[config.mk]
export PLATFORM = asap7
export DESIGN_NAME = gen3_tx_framer
export DESIGN_NICKNAME = d
export VERILOG_FILES = /design/src/rtl/gen3_framing_pkg.sv /design/src/rtl/gen3_rr_arbiter.sv /design/src/rtl/gen3_tx_framer.sv
export SDC_FILE = /design/constraint.sdc
export NUM_CORES = 1
export LEC_CHECK = 0
export BUFFER_PORTS_ARGS = -buffer_cell BUFx4_ASAP7_75t_R
export CAP_MARGIN = 20
export CORE_UTILIZATION = 35
export CORNER = TC
export DETAILED_ROUTE_END_ITERATION = 12
export PLACE_DENSITY = 0.66
export SETUP_SLACK_MARGIN = 5.0
export SYNTH_ARGS = -nofsm -noshare
export SYNTH_HDL_FRONTEND = slang
export SYNTH_SLANG_ARGS = --single-unit
[constraint.sdc]
# times in ps, capacitances in fF
create_clock -name clk -period 340 [get_ports clk]
set_input_delay 85 -clock clk [delete_from_list [all_inputs] [get_ports clk]]
set_output_delay 85 -clock clk [all_outputs]
set_load 1 [all_outputs]
[src/rtl/gen3_framing_pkg.sv]
// gen3_framing_pkg: tx_type classes, framing tokens and scheduler states shared with the byte checker
package gen3_framing_pkg;
  localparam logic [5:0] TY_NONE      = 6'b000000;
  localparam logic [5:0] TY_DATA      = 6'b100000;
  localparam logic [5:0] TY_TLPSTART  = 6'b010000;
  localparam logic [5:0] TY_TLPEND    = 6'b001000;
  localparam logic [5:0] TY_DLLPEND   = 6'b000100;
  localparam logic [5:0] TY_DLLPSTART = 6'b000010;
  localparam logic [5:0] TY_TLPEDB    = 6'b000001;
  localparam logic [3:0] STP_NIB      = 4'hF;
  localparam logic [7:0] SDP_B0       = 8'hF0;
  localparam logic [7:0] SDP_B1       = 8'h53;
  localparam logic [7:0] END_B        = 8'h1F;
  localparam logic [7:0] EDB_B        = 8'hC0;
  typedef enum logic [3:0] {
    IDLE, STP1, STP2, STP3, STP4, TLP_DATA, TLP_END, SDP1, SDP2, DLLP_DATA, DLLP_TAIL
  } state_t;
endpackage

[src/rtl/gen3_rr_arbiter.sv]
// gen3_rr_arbiter: two-requester round-robin (a = TLP, b = DLLP) with strict-priority override for b
module gen3_rr_arbiter (
  input  logic en,
  input  logic req_a,
  input  logic req_b,
  input  logic last_b,
  input  logic prio_b,
  output logic gnt_a,
  output logic gnt_b
);
  assign gnt_a = en & req_a & (~req_b | (~prio_b & last_b));
  assign gnt_b = en & req_b & ~gnt_a;
endmodule

[src/rtl/gen3_tx_framer.sv]
// gen3_tx_framer: Gen3 TX framing scheduler; define GEN3_TX_DLLP_PRIORITY_EN to give DLLPs strict priority
module gen3_tx_framer
  import gen3_framing_pkg::*;
#(
  parameter logic [7:0] IDLE_BYTE  = 8'h00,
  parameter int         DLLP_BYTES = 8
) (
  input  logic       clk,
  input  logic       rst,
  input  logic       tx_en,
  input  logic       tlp_req,
  input  logic [9:0] tlp_len_dw,
  input  logic [11:0] tlp_seq,
  input  logic [7:0] tlp_data,
  input  logic       tlp_bad,
  output logic       tlp_gnt,
  output logic       tlp_rd,
  input  logic       dllp_req,
  input  logic [7:0] dllp_data,
  output logic       dllp_gnt,
  output logic       dllp_rd,
  output logic [7:0] tx_data,
  output logic       tx_valid,
  output logic [1:0] tx_sync,
  output logic [5:0] tx_type
);
  localparam logic [11:0] DLIM = 12'(DLLP_BYTES);
`ifdef GEN3_TX_DLLP_PRIORITY_EN
  localparam logic PRIO = 1'b1;
`else
  localparam logic PRIO = 1'b0;
`endif
  state_t      state, ns, es;
  logic [11:0] cnt, cnt_n;
  logic        last_b, last_n;
  logic [9:0]  len_q;
  logic [11:0] seq_q;
  logic [7:0]  d_data;
  logic [5:0]  d_type;
  logic        d_valid;

  gen3_rr_arbiter u_arb (
    .en    (rst & tx_en & (state == IDLE)),
    .req_a (tlp_req),
    .req_b (dllp_req),
    .last_b(last_b),
    .prio_b(PRIO),
    .gnt_a (tlp_gnt),
    .gnt_b (dllp_gnt)
  );

  // the grant cycle is itself the first token slot, so back-to-back packets leave no gap
  assign es = tlp_gnt ? STP1 : dllp_gnt ? SDP1 : state;

  // next state, counter, source pops and the byte to emit next cycle
  always_comb begin
    ns      = state;
    cnt_n   = cnt;
    last_n  = last_b;
    d_data  = IDLE_BYTE;
    d_type  = TY_NONE;
    tlp_rd  = 1'b0;
    dllp_rd = 1'b0;
    d_valid = rst & tx_en & (es != IDLE);
    if (rst && tx_en) begin
      case (es)
        STP1: begin
          d_data = {tlp_len_dw[3:0], STP_NIB};
          last_n = 1'b0;
          ns     = STP2;
        end
        STP2: begin
          d_data = {2'b00, len_q[9:4]};
          ns     = STP3;
        end
        STP3: begin
          d_data = {4'h0, seq_q[11:8]};
          ns     = STP4;
        end
        STP4: begin
          d_data = seq_q[7:0];
          d_type = TY_TLPSTART;
          cnt_n  = '0;
          ns     = (len_q == '0) ? TLP_END : TLP_DATA;
        end
        TLP_DATA: begin
          d_data = tlp_data;
          d_type = TY_DATA;
          tlp_rd = 1'b1;
          cnt_n  = cnt + 12'd1;
          ns     = (cnt_n == {len_q, 2'b00}) ? TLP_END : TLP_DATA;
        end
        TLP_END: begin
          d_data = tlp_bad ? EDB_B : END_B;
          d_type = tlp_bad ? TY_TLPEDB : TY_TLPEND;
          ns     = IDLE;
        end
        SDP1: begin
          d_data = SDP_B0;
          last_n = 1'b1;
          ns     = SDP2;
        end
        SDP2: begin
          d_data = SDP_B1;
          d_type = TY_DLLPSTART;
          cnt_n  = '0;
          ns     = DLLP_DATA;
        end
        DLLP_DATA: begin
          d_data  = dllp_data;
          d_type  = TY_DATA;
          dllp_rd = 1'b1;
          cnt_n   = cnt + 12'd1;
          ns      = (cnt_n == DLIM) ? DLLP_TAIL : DLLP_DATA;
        end
        DLLP_TAIL: begin
          d_data = IDLE_BYTE;
          d_type = TY_DLLPEND;
          ns     = IDLE;
        end
        default: ;
      endcase
    end
  end

  // state, latched packet fields and registered lane outputs
  always_ff @(posedge clk or negedge rst) begin
    if (!rst) begin
      state    <= IDLE;
      cnt      <= '0;
      last_b   <= 1'b1;
      len_q    <= '0;
      seq_q    <= '0;
      tx_data  <= '0;
      tx_valid <= 1'b0;
      tx_sync  <= 2'b00;
      tx_type  <= TY_NONE;
    end else begin
      state    <= ns;
      cnt      <= cnt_n;
      last_b   <= last_n;
      len_q    <= tlp_gnt ? tlp_len_dw : len_q;
      seq_q    <= tlp_gnt ? tlp_seq : seq_q;
      tx_data  <= d_data;
      tx_valid <= d_valid;
      tx_sync  <= {d_valid, 1'b0};
      tx_type  <= d_type;
    end
  end
endmodule

[asap7_excerpts/config.mk]
# Excerpt of asap7/config.mk
# A value set with ?= is a default, which the design's own settings replace.
export DONT_USE_CELLS          = *x1p*_ASAP7* *xp*_ASAP7*
export DONT_USE_CELLS          += SDF* ICG*
export PLACE_DENSITY ?= 0.60
export MIN_ROUTING_LAYER       ?= M2
export MIN_CLK_ROUTING_LAYER   ?= M4
export MAX_ROUTING_LAYER       ?= M7
[asap7_excerpts/tech.lef]
# Excerpt of asap7/lef/asap7_tech_1x_201209.lef
LAYER M2
  TYPE ROUTING ;
  DIRECTION HORIZONTAL ;
  WIDTH 0.018 ;
  PITCH 0.045 0.036 ;
END M2
LAYER M3
  TYPE ROUTING ;
  DIRECTION VERTICAL ;
  PITCH 0.036 ;
  WIDTH 0.018 ;
END M3
LAYER M4
  TYPE ROUTING ;
  DIRECTION HORIZONTAL ;
  PITCH 0.048 ;
  WIDTH 0.024 ;
END M4
LAYER M5
  TYPE ROUTING ;
  DIRECTION VERTICAL ;
  PITCH 0.048 ;
  WIDTH 0.024 ;
END M5
LAYER M6
  TYPE ROUTING ;
  DIRECTION HORIZONTAL ;
  PITCH 0.064 ;
  WIDTH 0.032 ;
END M6
LAYER M7
  TYPE ROUTING ;
  DIRECTION VERTICAL ;
  PITCH 0.064 ;
  WIDTH 0.032 ;
  TYPE ROUTING ;
  DIRECTION VERTICAL ;
END M7
# Excerpt of asap7/lef/asap7sc7p5t_28_R_1x_220121a.lef
SITE asap7sc7p5t
  CLASS CORE ;
  SIZE 0.054 BY 0.270 ;
END asap7sc7p5t
[asap7_excerpts/setRC.tcl]
# Excerpt of asap7/setRC.tcl
# Resistance in kohm and capacitance in fF, per um of wire. Final timing uses extracted values instead.
set_layer_rc -layer M2 -resistance 4.62311E-02 -capacitance 1.84542E-01
set_layer_rc -layer M3 -resistance 3.63251E-02 -capacitance 1.53955E-01
set_layer_rc -layer M4 -resistance 2.03083E-02 -capacitance 1.89434E-01
set_layer_rc -layer M5 -resistance 1.93005E-02 -capacitance 1.71593E-01
set_layer_rc -layer M6 -resistance 1.18619E-02 -capacitance 1.76146E-01
set_layer_rc -layer M7 -resistance 1.25311E-02 -capacitance 1.47030E-01
set_wire_rc -signal -resistance 3.23151E-02 -capacitance 1.73323E-01
set_wire_rc -clock -resistance 5.13971E-02 -capacitance 1.44549E-01
[asap7_excerpts/cells.lib]
/* An excerpt, not the whole library; the values are those that the flow read. Cells: for some kinds
   of gate, the type with the most instances after synthesis. Some cells of the worst setup path
   after synthesis are included. Delay tables are given for some arcs of that path. The other tables
   are samples, cut to their first index points. All files have the units and conditions of the
   first. Everything else is left out. */
/* asap7/lib/NLDM/asap7sc7p5t_AO_RVT_TT_nldm_211120.lib.gz */
library (asap7sc7p5t_AO_RVT_TT_nldm_211120) {
  delay_model : table_lookup;
  capacitive_load_unit (1,ff);
  leakage_power_unit : "1pW";
  time_unit : "1ps";
  voltage_unit : "1V";
  nom_temperature : 25;
  nom_voltage : 0.7;
  operating_conditions (PVT_0P7V_25C) {
    process : 1;
    temperature : 25;
    voltage : 0.7;
  }
  power_lut_template (power_template_7x7_x1) {
    variable_1 : input_transition_time;
    variable_2 : total_output_net_capacitance;
  }
  cell (AO21x1_ASAP7_75t_R) {
    area : 0.08748;
    leakage_power () {
      value : 121.333;
    }
    pin (Y) {
      direction : output;
      function : "(A1 * A2) + (B)";
      internal_power () {
        related_pin : "B";
        when : "(!A1 * !A2)";
        rise_power (power_template_7x7_x1) {
          index_1 ("5, 10, 20");
          index_2 ("0.72, 1.44, 2.88");
          values ( \
            "0.101072, 0.105126, 0.108445", \
            "0.096912, 0.100737, 0.104178", \
            "0.092836, 0.0960597, 0.100402" \
          );
        }
      }
    }
    pin (A1) {
      direction : input;
      capacitance : 0.556025;
    }
    pin (A2) {
      direction : input;
      capacitance : 0.57002;
    }
    pin (B) {
      direction : input;
      capacitance : 0.570737;
    }
  }
}
/* asap7/lib/NLDM/asap7sc7p5t_INVBUF_RVT_TT_nldm_220122.lib.gz */
library (asap7sc7p5t_INVBUF_RVT_TT_nldm_211120) {
  cell (INVx1_ASAP7_75t_R) {
    area : 0.04374;
    leakage_power () {
      value : 51.1588;
    }
    pin (Y) {
      direction : output;
      function : "!A";
    }
    pin (A) {
      direction : input;
      capacitance : 0.619928;
    }
  }
}
/* asap7/lib/NLDM/asap7sc7p5t_OA_RVT_TT_nldm_211120.lib.gz */
library (asap7sc7p5t_OA_RVT_TT_nldm_211120) {
  cell (OA21x2_ASAP7_75t_R) {
    area : 0.10206;
    leakage_power () {
      value : 177.822;
    }
    pin (Y) {
      direction : output;
      function : "(A1 * B) + (A2 * B)";
    }
    pin (A1) {
      direction : input;
      capacitance : 0.554684;
    }
    pin (A2) {
      direction : input;
      capacitance : 0.584891;
    }
    pin (B) {
      direction : input;
      capacitance : 0.572654;
    }
  }
}
/* asap7/lib/NLDM/asap7sc7p5t_SEQ_RVT_TT_nldm_220123.lib */
library (asap7sc7p5t_SEQ_RVT_TT_nldm_220123) {
  lu_table_template (delay_template_7x7) {
    variable_1 : input_net_transition;
    variable_2 : total_output_net_capacitance;
  }
  power_lut_template (passive_power_template_7x1) {
    variable_1 : input_transition_time;
  }
  cell (DFFASRHQNx1_ASAP7_75t_R) {
    area : 0.37908;
    leakage_power () {
      value : 288.555;
    }
    pin (QN) {
      direction : output;
      function : "IQN";
      timing () {
        related_pin : "CLK";
        timing_sense : non_unate;
        timing_type : rising_edge;
        cell_fall (delay_template_7x7) {
          index_1 ("5, 10, 20, 40, 80, 160, 320");
          index_2 ("0.72, 1.44, 2.88, 5.76, 11.52, 23.04, 46.08");
          values ( \
            "52.3163, 58.133, 67.2161, 80.6453, 102.26, 141.037, 216.121", \
            "54.0278, 59.8579, 68.9454, 82.3745, 103.994, 142.767, 217.848", \
            "57.3852, 63.2169, 72.3062, 85.7377, 107.359, 146.133, 221.215", \
            "63.0432, 68.8819, 77.9739, 91.4094, 113.046, 151.79, 226.828", \
            "71.2421, 77.1001, 86.1947, 99.6339, 121.274, 160.028, 235.072", \
            "82.509, 88.3227, 97.4044, 110.844, 132.466, 171.227, 246.26", \
            "97.6352, 103.419, 112.47, 125.896, 147.549, 186.348, 261.403" \
          );
        }
      }
    }
    pin (CLK) {
      direction : input;
      capacitance : 0.462899;
      internal_power () {
        when : "(!D * !RESETN * !SETN * !QN)";
        rise_power (passive_power_template_7x1) {
          index_1 ("5, 10, 20");
          values ( \
            "0.267014, 0.264108, 0.259228" \
          );
        }
      }
    }
    pin (D) {
      direction : input;
      capacitance : 0.561679;
    }
    pin (RESETN) {
      direction : input;
      capacitance : 0.73979;
    }
    pin (SETN) {
      direction : input;
      capacitance : 1.07945;
    }
    ff (IQN,IQNN) {
      clear : "!SETN";
      clocked_on : "CLK";
      next_state : "!D";
      preset : "!RESETN";
    }
  }
}
/* asap7/lib/NLDM/asap7sc7p5t_SIMPLE_RVT_TT_nldm_211120.lib.gz */
library (asap7sc7p5t_SIMPLE_RVT_TT_nldm_211120) {
  lu_table_template (delay_template_7x7_x1) {
    variable_1 : input_net_transition;
    variable_2 : total_output_net_capacitance;
  }
  cell (AND2x2_ASAP7_75t_R) {
    area : 0.08748;
    leakage_power () {
      value : 149.786;
    }
    pin (Y) {
      direction : output;
      function : "(A * B)";
    }
    pin (A) {
      direction : input;
      capacitance : 0.483326;
    }
    pin (B) {
      direction : input;
      capacitance : 0.526322;
    }
  }
  cell (AND3x1_ASAP7_75t_R) {
    area : 0.08748;
    pin (Y) {
      direction : output;
      function : "(A * B * C)";
      timing () {
        related_pin : "C";
        timing_sense : positive_unate;
        timing_type : combinational;
        cell_fall (delay_template_7x7_x1) {
          index_1 ("5, 10, 20, 40, 80, 160, 320");
          index_2 ("0.72, 1.44, 2.88, 5.76, 11.52, 23.04, 46.08");
          values ( \
            "15.2217, 17.9227, 22.8361, 32.3047, 51.0386, 88.4037, 163.031", \
            "17.0598, 19.7513, 24.6789, 34.1354, 52.8242, 90.1979, 164.866", \
            "20.4921, 23.1757, 28.1149, 37.596, 56.3429, 93.7186, 168.351", \
            "25.9776, 28.7748, 33.8401, 43.3522, 62.1222, 99.5001, 174.129", \
            "33.5416, 36.483, 41.5734, 51.1135, 69.9449, 107.366, 182.001", \
            "43.6568, 46.8735, 52.1871, 61.8455, 80.6515, 118.115, 192.813", \
            "57.1916, 60.8755, 66.6782, 76.5294, 95.3139, 132.64, 207.373" \
          );
        }
      }
    }
    pin (A) {
      direction : input;
      capacitance : 0.589755;
    }
    pin (B) {
      direction : input;
      capacitance : 0.553015;
    }
    pin (C) {
      direction : input;
      capacitance : 0.55229;
    }
  }
  cell (OR5x1_ASAP7_75t_R) {
    area : 0.11664;
    pin (Y) {
      direction : output;
      function : "(A) + (B) + (C) + (D) + (E)";
      timing () {
        related_pin : "E";
        timing_sense : positive_unate;
        timing_type : combinational;
        cell_fall (delay_template_7x7_x1) {
          index_1 ("5, 10, 20, 40, 80, 160, 320");
          index_2 ("0.72, 1.44, 2.88, 5.76, 11.52, 23.04, 46.08");
          values ( \
            "45.4282, 49.9858, 57.2298, 69.0952, 89.6148, 127.793, 202.651", \
            "46.5301, 51.051, 58.3369, 70.1981, 90.7104, 128.885, 203.747", \
            "48.4148, 52.9409, 60.2208, 72.0801, 92.6114, 130.787, 205.631", \
            "51.6454, 56.1852, 63.4548, 75.3126, 95.836, 134.026, 208.878", \
            "56.4926, 61.1164, 68.4875, 80.4544, 101.062, 139.182, 214.048", \
            "62.7173, 67.5539, 75.1443, 87.3886, 108.389, 146.953, 221.826", \
            "71.0968, 76.2651, 84.3625, 97.1768, 118.579, 157.382, 232.573" \
          );
        }
      }
    }
    pin (A) {
      direction : input;
      capacitance : 0.516661;
    }
    pin (B) {
      direction : input;
      capacitance : 0.469667;
    }
    pin (C) {
      direction : input;
      capacitance : 0.468006;
    }
    pin (D) {
      direction : input;
      capacitance : 0.468636;
    }
    pin (E) {
      direction : input;
      capacitance : 0.505944;
    }
  }
}
---- Use of the excerpt's cells after synthesis ----
instances and area
  cell                           number  area of all instances (µm²)
  DFFASRHQNx1                    54      20.470
  INVx1                          50      2.187
  AO21x1                         38      3.324
  AND2x2                         28      2.449
  OA21x2                         21      2.143
  AND3x1                         13      1.137
  OR5x1                          6       0.700
  types not in the excerpt (27)  153     16.359
  all cells                      363     48.770

---- Worst setup path after synthesis, arc by arc ----
No wires, ideal clock.
start of the path
  kind .................................... register to register
  clock arrival at the launching flip-flop .. 0.0 ps
arcs
  cell         timing arc  edges         slew at the input (ps)  fanout  load capacitance (fF)  arc delay (ps)  output arrival (ps)
  DFFASRHQNx1  CLK to QN   rise to fall  0.0                     1       1.20                   54.5            54.5
  BUFx6f       A to Y      fall to fall  25.6                    6       4.86                   24.5            79.0
  OR4x1        C to Y      fall to fall  10.6                    6       3.62                   50.7            129.7
  OR5x1        E to Y      fall to fall  33.8                    1       1.20                   53.7            183.4
  BUFx6f       A to Y      fall to fall  20.2                    7       5.60                   23.4            206.8
  AND3x1       C to Y      fall to fall  11.2                    1       0.47                   16.5            223.3
  OR5x1        B to Y      fall to fall  7.6                     2       1.48                   45.6            268.9
  OR5x1        C to Y      fall to fall  21.9                    1       0.39                   44.4            313.3
  OA211x2      B to Y      fall to fall  13.7                    1       0.56                   35.6            348.9
at the end point
  arrival time ............................ 348.9 ps
  required time ........................... 331.5 ps
  path slack .............................. -17.4 ps

==> reports/qor.yml <==
m4_usage: 0.02536
synth_cells: 363
grt_pass1_wl_um: 1834
gr-max-usage-layer: "M2"
io_pins: 65
synth_area_um2: 48.77
max_freq_mhz: 2908
required_ps: 396
grt_pass1_vias: 3628
ys_warn_count: 1
clock-sinks: 54
synth_most_common_cell: "DFFASRHQNx1"
synthFlopType: "DFFASRHQNx1"
finClkSkew_ps: 4.585
placed_cell_area_um2: 61.91
crit_type: "register to register"
track_usage: 0.07491
portBuffers: 63
drc: 0
critPathLaunchType: "register"
dp_hpwl_um: 890.3
hold_ws_ps: 43.89
drive_above_1_share: 0.4254
slew_headroom: 0.7092
die_area_um2: 190.6
avgSynthCellArea_um2: 0.1344
fillers: 677
grt_use_m2: 0.1839
overflow: 0
synth_top_area_cell: "DFFASRHQNx1"
via_count: 4032
initial_core_util: 0.3568
crit_fanout: 5
endpoint_kind: "register"
ctsHoldBuffers: 0
drtPass1Iterations: 4
antenna_cells: 0
die_h_um: 13.80
grt_use_m3: 0.1396
syn_to_final_growth_pct: 34.89
crit_arrival_ps: 400
cts_htree_levels: 2
drt_first_iter_violations: 137
cts_tree: "built"
p_leak_uw: 0.05694
worstSkewPairLatency_ps: 61
hold_class: "input pin to register"
clk_pin_slew_ps: 31
rsz0062_at_grt: "yes"
gp_congestion: 0.5735
finalMaxSlewViolations: 0
post-route-period-util: 1.012
cts_buffers: 5
wl_um: 1170
routed_via_density: 6.482
vdd_ir_drop_max_mv: 4.528
async_flop_share: 1.000
ys_seq_area_frac: 0.4197
finalSetupTns_ps: -3.916
synth_area_leaders: "DFFASRHQNx1 (42%), AO21x1 (6.8%), AND2x2 (5.0%)"
ys_types: 34
fin_nets: 579
setup_viol: 1
root_buffer: "BUFx4"
synth_top_area_share: 0.4197
status: "complete, but fails checks"
core_um2: 136.7
fin_crit_ps: 343.9
wl_per_cell_um: 1.881
die_x_um: 13.80
place_ws_ps: -6.001
violations: "negative setup slack"
rows: 43
power.density_mw_per_mm2: 13260
tightest_slew_ps: 93.06
synth_commonest_cells: "DFFASRHQNx1 (54), INVx1 (50), AO21x1 (38)"
synth-seq-cells: 54
grt_max_degree: 31
cap_violations: 0
clock_path_buffers: 2
hold_viol: 0
final_area_um2: 65.79
postRouteAntennaNets: 0
fin_ws_ps: -3.916
-- metal layers --
layer / part of all wire / routed length (um)
M2: 0.38 / 439
M3: 0.46 / 538
M4: 0.13 / 155
M5: 0.031 / 36
M6: 0 / 0
M7: 0 / 0
-- layout by cell type, fill, tap and decap left out, types with 4 or more instances in the layout --
cell type / netlist / final
AND3x1: 13 / 13
OR2x2: 10 / 10
AND4x1: 15 / 14
DFFASRHQNx1: 54 / 54
OR3x1: 7 / 6
AND2x2: 28 / 27
BUFx6f: 2 / 8
OAI21x1: 9 / 9
AO21x1: 38 / 38
AO221x1: 9 / 9
BUFx3: 2 / 67
OA211x2: 4 / 4
BUFx4: 0 / 64
OR5x1: 6 / 6
INVx1: 50 / 45
INVx2: 2 / 7
AOI21x1: 4 / 4
AO32x1: 4 / 4
XNOR2x2: 9 / 9
NOR2x1: 18 / 18
TIEHIx1: 1 / 54
NAND2x1: 11 / 11
OA21x2: 21 / 21
OR4x1: 8 / 8
AO22x1: 8 / 8
-- power by group --
part | switching, uW | total [uW] | internal [uW]
Combinational | 224 | 504 | 280
Sequential | 43.9 | 275 | 231
Clock | 62.6 | 93.9 | 31.3
-- final cells by class --
type	count	area [um2]	area share
clock inverter	3	0.2479	0.003768
tap	86	2.508	0.03812
clock buffer	5	0.5103	0.007757
tie	55	2.406	0.03657
sequential	54	20.47	0.3112
inverter	52	2.377	0.03613
multi-input combinational	233	24.22	0.3681
timing repair buffer	134	13.05	0.1984
-- state kept, by name, summed over array words and instances (netlist names) --
register	cells
len_q	10
last_b	1
cnt	12
tx_data	8
seq_q	12
tx_type	6
state	4
tx_sync	1
-- through the flow --
step,util,std cells,power [uW]
6_report,0.4813,622,872.4
5_1_grt,0.4813,622,903.1
4_1_cts,0.4757,615,859.2
3_5_place_dp,0.4530,584,718.4
3_3_place_gp,0.4530,584,714.9
2_1_floorplan,-,416,613.4
-- final timing paths --
kind                                    to  depth (start not counted)  slack (ps)      from
worst min register to register    seq_q[6]                          2          68  seq_q[6]
min in group asynchronous         seq_q[6]                          2          51       rst
worst max-delay path              state[0]                          6          -4    cnt[4]
worst max register to register    state[0]                          6          -4    cnt[4]
max in group asynchronous           last_b                          2         237       rst
worst min-delay path            tx_type[0]                          2          44   tlp_bad
-- kinds of logic after synthesis --
kind of cell,Yosys count,share of synthesized area
other,2,0.001794
DFF,54,0.4197
buffers and inverters,74,0.08371
and+or+nand+nor,120,0.2311
xor gates and xnor gates,11,0.03617
AOI/OAI and AO/OA,102,0.2275
-- critical path, cell delays in order (launching register included) --
cell and delay [ps]:
DFFASRHQNx1 75, OR4x1 53, OR5x1 66, AND3x1 24, OR5x1 44, OR5x1 40
OA211x2 37
-- repair_timing --
action / in CTS / in global routing
setup buffers: 23 / 7
endpoints found under the hold margin: 0 / 0
setup endpoints to repair: 6 / 6
pin swaps: 11 / 6
gates resized for setup: 9 / 7
No activity file was read; power rests on OpenSTA's default activity.
